$ cat src/rtl/alsu_pkg.sv
// Shared constants for the ALSU seven-segment display driver.
// Glyph table (active-low {g,f,e,d,c,b,a}), special glyphs, width helper.
package alsu_pkg;

  localparam logic [6:0] SEG_E     = 7'h06;
  localparam logic [6:0] SEG_DASH  = 7'h3F;
  localparam logic [6:0] SEG_BLANK = 7'h7F;

  localparam logic [6:0] GLYPH [16] = '{
    7'h40, 7'h79, 7'h24, 7'h30,
    7'h19, 7'h12, 7'h02, 7'h78,
    7'h00, 7'h10, 7'h08, 7'h03,
    7'h46, 7'h21, 7'h06, 7'h0E
  };

  // Bits needed to count 0..n-1 (at least one).
  function automatic int cnt_w(input int n);
    return (n > 2) ? $clog2(n) : 1;
  endfunction

endpackage

$ cat src/rtl/seg_scan_ctrl.sv
// Digit scan: refresh counter, digit index, active-low one-hot anode select.
// Ports: clk, rst, en (scan runs), next_idx (index after this edge), sel.
module seg_scan_ctrl
  import alsu_pkg::*;
#(
  parameter int DIGITS      = 4,
  parameter int REFRESH_DIV = 100000
) (
  input  logic                       clk,
  input  logic                       rst,
  input  logic                       en,
  output logic [cnt_w(DIGITS)-1:0]   next_idx,
  output logic [DIGITS-1:0]          sel
);

  localparam int IW = cnt_w(DIGITS);
  localparam int RW = cnt_w(REFRESH_DIV);

  logic [RW-1:0] rcnt;
  logic [IW-1:0] idx;
  logic          wrap;

  // The index the output register latches is the one in force after
  // the edge, so a digit switch and a capture on the same edge show
  // the new digit with the old register contents for one cycle.
  always_comb begin
    wrap     = en && (rcnt == RW'(REFRESH_DIV - 1));
    next_idx = idx;
    if (wrap)
      next_idx = (idx == IW'(DIGITS - 1)) ? '0 : idx + 1'b1;
    sel           = '1;
    sel[next_idx] = 1'b0;
  end

  always_ff @(posedge clk or posedge rst) begin
    if (rst) begin
      rcnt <= '0;
      idx  <= '0;
    end else if (en) begin
      rcnt <= wrap ? '0 : rcnt + 1'b1;
      idx  <= next_idx;
    end
  end

endmodule

$ cat src/rtl/alsu_seg_mux_driver.sv
// Multiplexed seven-segment driver for an ALSU result with error blink.
// Ports: clk, rst, valid, data, hold, blank_lz -> anode, cathode, err.
module alsu_seg_mux_driver
  import alsu_pkg::*;
#(
  parameter int DATA_W      = 6,
  parameter int DIGITS      = 4,
  parameter int REFRESH_DIV = 100000,
  parameter int BLINK_DIV   = 25000000
) (
  input  logic              clk,
  input  logic              rst,
  input  logic              valid,
  input  logic [DATA_W-1:0] data,
  input  logic              hold,
  input  logic              blank_lz,
  output logic [DIGITS-1:0] anode,
  output logic [6:0]        cathode,
  output logic              err
);

  localparam int NW = 4 * DIGITS;
  localparam int IW = cnt_w(DIGITS);
  localparam int BW = cnt_w(BLINK_DIV);

  logic [NW-1:0]     disp;
  logic              run;
  logic              phase;
  logic [BW-1:0]     bcnt;
  logic [IW-1:0]     next_idx;
  logic [DIGITS-1:0] sel;
  logic [NW-1:0]     upper;
  logic [6:0]        seg;

  seg_scan_ctrl #(
    .DIGITS      (DIGITS),
    .REFRESH_DIV (REFRESH_DIV)
  ) u_scan (
    .clk      (clk),
    .rst      (rst),
    .en       (run),
    .next_idx (next_idx),
    .sel      (sel)
  );

  always_ff @(posedge clk or posedge rst) begin
    if (rst) begin
      disp <= '0;
      err  <= 1'b0;
    end else if (!hold) begin
      if (valid) begin
        disp <= NW'(data);
        err  <= 1'b0;
      end else begin
        err <= 1'b1;
      end
    end
  end

  // run holds the scan and outputs dark for one edge after reset
  // release, so the first lit digit appears on the second edge.
  always_ff @(posedge clk or posedge rst) begin
    if (rst) begin
      run   <= 1'b0;
      bcnt  <= '0;
      phase <= 1'b0;
    end else begin
      run <= 1'b1;
      if (bcnt == BW'(BLINK_DIV - 1)) begin
        bcnt  <= '0;
        phase <= ~phase;
      end else begin
        bcnt <= bcnt + 1'b1;
      end
    end
  end

  // upper == 0 means this digit and every digit above it are zero.
  always_comb begin
    upper = disp >> {next_idx, 2'b00};
    seg   = GLYPH[upper[3:0]];
    if (err)
      seg = (next_idx == IW'(DIGITS - 1)) ? SEG_E : SEG_DASH;
    else if (blank_lz && next_idx != '0 && upper == '0)
      seg = SEG_BLANK;
  end

  always_ff @(posedge clk or posedge rst) begin
    if (rst) begin
      anode   <= '1;
      cathode <= SEG_BLANK;
    end else if (!run) begin
      anode   <= '1;
      cathode <= SEG_BLANK;
    end else begin
      anode   <= (err && phase) ? '1 : sel;
      cathode <= seg;
    end
  end

endmodule

$ cat config.mk
export PLATFORM = ihp-sg13g2
export DESIGN_NAME = alsu_seg_mux_driver
export DESIGN_NICKNAME = d
export VERILOG_FILES = /design/src/rtl/alsu_pkg.sv /design/src/rtl/seg_scan_ctrl.sv /design/src/rtl/alsu_seg_mux_driver.sv
export SDC_FILE = /design/constraint.sdc
export NUM_CORES = 1
export LEC_CHECK = 0
export BUFFER_PORTS_ARGS = -buffer_cell sg13g2_buf_2
export CORE_AREA = 18 18 127 130
export DETAILED_ROUTE_END_ITERATION = 10
export DIE_AREA = 0 0 145 148
export PLACE_DENSITY_LB_ADDON = 0.2
export SLEW_MARGIN = 20
export SYNTH_ARGS = -nofsm -noshare
export SYNTH_HDL_FRONTEND = slang
export SYNTH_SLANG_ARGS = --single-unit
$ cat constraint.sdc
create_clock -name clk -period 4.6 [get_ports clk]
set_input_delay 0.23 -clock clk [delete_from_list [all_inputs] [get_ports clk]]
set_output_delay 0.23 -clock clk [all_outputs]
set_load 0.05 [all_outputs]
==> impl_metrics.env, run 1 <==
export IMPL_die_x_um=145
export IMPL_cts_hold_fix_buffers=0
export IMPL_avgRoutedWirePerCell_um=21.6
export IMPL_synth_area_leaders="dfrbpq_1 (56%), xor2_1 (5.7%), xnor2_1 (5.4%)"
export IMPL_root_buffer="buf_4"
export IMPL_yosys_warnings=1
export IMPL_cts_resized=0
export IMPL_fin_crit_sh_pct=40.8
export IMPL_viasPerCell=5.94
export IMPL_antenna_cells=0
export IMPL_synth_comb_area_leader="simple AND/OR/NAND/NOR gates"
export IMPL_drv_slew=0
export IMPL_grt_pass1_wl_mm=13.0
export IMPL_route_detailed_drc=0
export IMPL_finalHoldViolations=0
export IMPL_drt_pass1_iter_count=4
export IMPL_period_minus_slack_ns=1.88
export IMPL_clk_latency_ns=0.33
export IMPL_postSynthAreaPerCell_um2=18.3
export IMPL_layout_nets=364
export IMPL_setup_slack_ns=2.72
export IMPL_hp_start="hold"
export IMPL_worstMarginPinSlew_ns=0.368
export IMPL_antenna_found_initial=0
export IMPL_synth_compound_area_share_pct=4.60
export IMPL_grt_max_degree=17
export IMPL_grt_usage_pct=5.32
export IMPL_detailed_place_area_um2=5830
export IMPL_wl_metal3_mm=3.50
export IMPL_dp_hpwl_mm=5.68
export IMPL_row_count=29
export IMPL_wirelength_mm=7.59
export IMPL_cts_tree="built"
export IMPL_drv_fanout=1
export IMPL_worstPathArrival_ns=2.07
export IMPL_final_cells=351
export IMPL_r2r_end="cathode[3]"
export IMPL_synthMuxAreaShare_pct=3.28
export IMPL_synth_xor_area_share_pct=11.1
export IMPL_cts_setup_buffers=0
export IMPL_endpoint_kind="flop"
export IMPL_ys_seq_elements=64
export IMPL_seq_area_frac_synth_pct=55.5
export IMPL_fmaxAchievable_ghz=0.532
export IMPL_final_cell_area_um2=6220
export IMPL_portBuffers=22
export IMPL_dp_cells=334
export IMPL_yosys_most_used_dff="dfrbpq_1"
export IMPL_synth_cell_types=37
export IMPL_cts_sinks=64
export IMPL_final_util_pct=52.3
export IMPL_coreArea_um2=11900
export IMPL_drive_gt1_share_pct=14.2
export IMPL_cts_clk_slew_worst_paths_ns=0.03
export IMPL_num_tap_cells=0
export IMPL_relSlewSlack_pct=85.3
export IMPL_r2r_cells=8
export IMPL_syn_to_final_growth_pct=10.2
export IMPL_pre_cts_slack_ns=2.74
export IMPL_num_vias=2086
export IMPL_synth_cell_area_um2=5640
export IMPL_die_area_um2=21500
export IMPL_design_portCount=23
export IMPL_skew_ns=0.00231
export IMPL_setup_viol=0
export IMPL_die_h_um=148
export IMPL_start_util_pct=47.5
export IMPL_r2r_slack_ns=2.72
export IMPL_highest_layer="Metal4"
export IMPL_numCtsBuffers=17
export IMPL_rr_startpoint="run"
export IMPL_hold_path_class="input port to flop"
export IMPL_worst_setup_path_type="flop to flop"
export IMPL_synth_most_common_cell="dfrbpq_1"
export IMPL_drt_iter0_markers=95
export IMPL_gp_congestion=0.487
export IMPL_wl_metal2_mm=4.02
export IMPL_yosysTopAreaCell="dfrbpq_1"
export IMPL_cap_violations=0
export IMPL_ant_nets=0
export IMPL_ir_drop_v=0.00241
export IMPL_grt_pass1_vias=2242
export IMPL_worstPathRequired_ns=4.80
export IMPL_h_tree_depth=4
export IMPL_synthSimpleGateAreaFrac_pct=21.2
export IMPL_worstPathMaxFanout=8
export IMPL_synth_common_cells="dfrbpq_1 (64), nand2_1 (33), nor2_1 (27)"
export IMPL_netlist_instances=308
export IMPL_fin_tns_setup_ns=0
export IMPL_outcome="finished with violations"
export IMPL_dr_wl_metal4_um=73
export IMPL_startpoint_type="flop"
export IMPL_whs_path_depth=2
export IMPL_power_leakage_uw=0.387
export IMPL_p_per_area_nw_per_um2=213
export IMPL_clockBufferDepth=2
export IMPL_grt_overflow_total=0
export IMPL_violations="fanout limit"
export IMPL_worst_hold_path_endpoint="err"
export IMPL_rsz0062_at_grt="no"
export IMPL_synth_nets=319
export IMPL_synth_top_cell_area_share_pct=55.5
power by group:
| group | internal (µW) | switching (µW) |
|---|---|---|
| logic | 38.7 | 50.1 |
| clock network | 261 | 144 |
| registers | 804 | 26.4 |
| total | 1100 | 221 |
how the worst max path moves through the flow:
stage / from / to / slack (ns) / depth (start not counted)
floorplan: run / cathode[3] / 3.01 / 8
global placement: run / cathode[3] / 2.80 / 8
detailed placement: run / cathode[0] / 2.74 / 8
CTS: run / cathode[0] / 2.72 / 8
global route: run / cathode[0] / 2.55 / 8
finish: run / cathode[3] / 2.72 / 8
registers in the layout (all words and copies together), names as in the netlist:
register     cells
cathode          7
u_scan.rcnt     17
bcnt            25
run              1
u_scan.idx       2
disp             6
anode            4
phase            1
err              1
layout by cell type, fill, tap and decap left out, types with 3 or more instances in the layout:
cell type / Yosys / final
nor3_1: 10 / 10
o21ai_1: 11 / 11
nand2_1: 33 / 33
and3_1: 5 / 5
a21oi_1: 9 / 9
xnor2_1: 21 / 21
buf_8: 2 / 16
nand4_1: 9 / 9
buf_1: 4 / 13
nand3_1: 14 / 14
xor2_1: 22 / 22
nand2b_1: 3 / 3
and4_1: 3 / 3
mux2_1: 8 / 8
nor2b_1: 8 / 8
dfrbpq_1: 64 / 64
and2_1: 9 / 9
buf_2: 2 / 22
nor2_1: 27 / 27
a21o_1: 3 / 3
inv_1: 22 / 22
cells by family (layout without fill, tap and decap cells):
kind of cell	count (synthesis)	count (layout)
buf+inv	32	75
compound gates	26	26
mux	10	10
simple gates	132	132
other cells	1	1
flops	64	64
xor+xnor	43	43
stage by stage:
| step | power, µW | hold slack (ns) |
|---|---|---|
| 6_report | 1330 | 0.0524 |
| 5_1_grt | 1370 | 0.0234 |
| 3_3_place_gp | 925 | 0.269 |
| 4_1_cts | 1340 | 0.0343 |
| 2_1_floorplan | 904 | 0.257 |
| 3_5_place_dp | 927 | 0.271 |
layer usage:
metal / vias to the layer above / track usage, %
Metal1: 1156 / -
Metal2: 911 / 13.2
Metal3: 19 / 8.65
Metal4: 0 / 0
Metal5: - / 0
worst max-delay path, cell delays in order (launching register included):
cell      delay, ns
dfrbpq_1       0.26
and4_2         0.25
nand3_1        0.15
nor3_2         0.27
mux2_2         0.25
buf_1          0.15
a221oi_1       0.23
nor3_1         0.10
nor3_1         0.10
layout make-up:
cell class	instances	area (µm²)
flip-flops and latches	64	3140
clock buffers	17	392
tie cells	1	7.26
repair buffers	35	294
fillers	659	5670
inverters	23	127
multi-input cells	211	2270
(Power assumes the default switching activity.)
==> run 2, diff against run 1 <==
clock period = 1.8 ns   (was 4.6 ns; I/O delays follow)
==> run 2 against run 1 <==
Against the previous run:
- the run still ends with fanout limit unresolved
- first-iteration DRC count shrank 6.3%
- sequential cell count is the same
- largest power group unchanged
- combinational power grew to 2.7 times the previous value
- sequential power grew to 2.6 times the previous value
- utilization grew 1.4 points
- largest cell class unchanged
==> impl_metrics.env, run 2 (same netlist as run 1, synthesis figures left out) <==
export IMPL_detailed_place_area_um2=5870
export IMPL_design_portCount=23
export IMPL_final_cell_area_um2=6390
export IMPL_cap_violations=0
export IMPL_hold_path_class="input port to asynchronous set/reset pin"
export IMPL_path_delay_family="simple AND/OR/NAND/NOR gates"
export IMPL_route_detailed_drc=0
export IMPL_antenna_cells=0
export IMPL_worst_setup_path_type="flop to flop"
export IMPL_clockBufferDepth=2
export IMPL_power_leakage_uw=0.379
export IMPL_clk_latency_ns=0.32
export IMPL_endpoint_kind="flop"
export IMPL_viasPerCell=5.78
export IMPL_cp_slowest_stage_delay_ns=0.26
export IMPL_nFillCells=649
export IMPL_h_tree_depth=4
export IMPL_cts_sinks=64
export IMPL_portBuffers=22
export IMPL_grt_pass1_vias=2290
export IMPL_worstPathArrival_ns=1.87
export IMPL_worstPathRequired_ns=1.99
export IMPL_skew_ns=0.00315
export IMPL_grt_overflow_total=0
export IMPL_antenna_found_initial=0
export IMPL_avgRoutedWirePerCell_um=20.9
export IMPL_largest_reg_flops=25
export IMPL_period_minus_slack_ns=1.68
export IMPL_num_tap_cells=0
export IMPL_drt_iter0_markers=89
export IMPL_numCtsBuffers=17
export IMPL_path_buf_inv=0
export IMPL_r2r_slack_ns=0.12
export IMPL_row_count=29
export IMPL_fin_crit_sh_pct=93.1
export IMPL_final_cell_mix="dfrbpq_1 (64), nand2_1 (33), nor2_1 (27)"
export IMPL_wirelength_mm=7.64
export IMPL_root_buffer="buf_4"
export IMPL_wl_metal3_mm=3.48
export IMPL_cpMaxStageDelayCell="or3_2"
export IMPL_startpoint_type="flop"
export IMPL_final_cells=366
export IMPL_grt_max_degree=17
export IMPL_fmaxAchievable_ghz=0.597
export IMPL_drv_slew=0
export IMPL_layout_commonest_cell="dfrbpq_1"
export IMPL_dr_wl_metal4_um=96
export IMPL_cts_tree="built"
export IMPL_cts_clk_slew_worst_paths_ns=0.03
export IMPL_ant_nets=0
export IMPL_drt_pass1_iter_count=4
export IMPL_drv_fanout=1
export IMPL_relSlewSlack_pct=84.7
export IMPL_total_power_uw=3390
export IMPL_top_regs="bcnt (25), u_scan.rcnt (17), cathode (7)"
export IMPL_wl_metal2_mm=4.06
export IMPL_pre_cts_slack_ns=0.131
export IMPL_grt_pass1_wl_mm=12.9
export IMPL_outcome="finished with violations"
export IMPL_gp_congestion=0.488
export IMPL_p_per_area_nw_per_um2=531
export IMPL_worstMarginPinSlew_ns=0.384
export IMPL_grt_usage_pct=5.30
export IMPL_die_h_um=148
export IMPL_worstPathMaxFanout=8
export IMPL_cp_cell_sequence="and4_2 -> nand3_1 -> or3_2 -> mux2_1 -> and2_1 -> nand2_1 -> a21o_1 -> a21oi_1"
export IMPL_syn_to_final_growth_pct=13.3
export IMPL_regMostFlops="bcnt"
export IMPL_die_x_um=145
export IMPL_layout_nets=379
export IMPL_violations="fanout limit"
export IMPL_ir_drop_v=0.00465
export IMPL_finalHoldViolations=0
export IMPL_dp_cells=339
export IMPL_setup_slack_ns=0.125
export IMPL_die_area_um2=21500
export IMPL_drive_gt1_share_pct=13.7
export IMPL_fin_tns_setup_ns=0
export IMPL_num_vias=2116
export IMPL_dp_hpwl_mm=5.74
export IMPL_setup_viol=0
export IMPL_start_util_pct=47.5
export IMPL_coreArea_um2=11900
-- run 2: area by class of cell --
class	count	area, µm²	area share (%)
sequential	64	3140	49.0
clock buffer	17	392	6.13
inverter	23	127	1.99
timing repair buffer	50	466	7.29
tie	1	7.26	0.114
multi-input combinational	211	2270	35.4
-- run 2: final timing paths --
check,from,endpoint,depth (start not counted)
setup / recovery,u_scan.rcnt[0],cathode[1],8
hold / removal,rst,bcnt[1],2
setup reg to reg,u_scan.rcnt[0],cathode[1],8
hold reg to reg,u_scan.rcnt[2],u_scan.rcnt[2],1
max in group asynchronous,rst,phase,4
min in group clk,valid,err,3
-- run 2: worst reg2reg max path, delay by kind of cell (launching register included) --
family | cells | stage delay [ns]
multiplexers | 1 | 0.17
flip-flops | 1 | 0.21
AO/OA/AOI/OAI | 2 | 0.21
AND/OR/NAND/NOR | 5 | 0.95
-- run 2: stage by stage --
stage	utilization, %	hold WS, ns
detailed placement	49.3	0.254
finish	53.8	0.0600
global route	53.8	0.0544
CTS	53.6	0.0509
global placement	49.3	0.244
floorplan	-	0.170
-- run 2: timing repair --
item | 4_1_cts | 5_1_grt
setup endpoints to repair | 0 | 2
endpoints found under the hold margin | 7 | 0
setup buffers | 0 | 3
hold buffers | 7 | 0
resized for setup | 0 | 0
-- run 2: power by group --
part | switching, µW | total [µW] | internal, µW
sequential | 64.1 | 2120 | 2050
combinational | 134 | 244 | 110
clock | 362 | 1030 | 667
-- run 2: routing by layer --
| layer | share of wire [%] | global-route usage (%) |
|---|---|---|
| Metal4 | 1.3 | 0 |
| Metal3 | 46 | 8.45 |
| Metal2 | 53 | 13.4 |
| Metal5 | 0 | 0 |
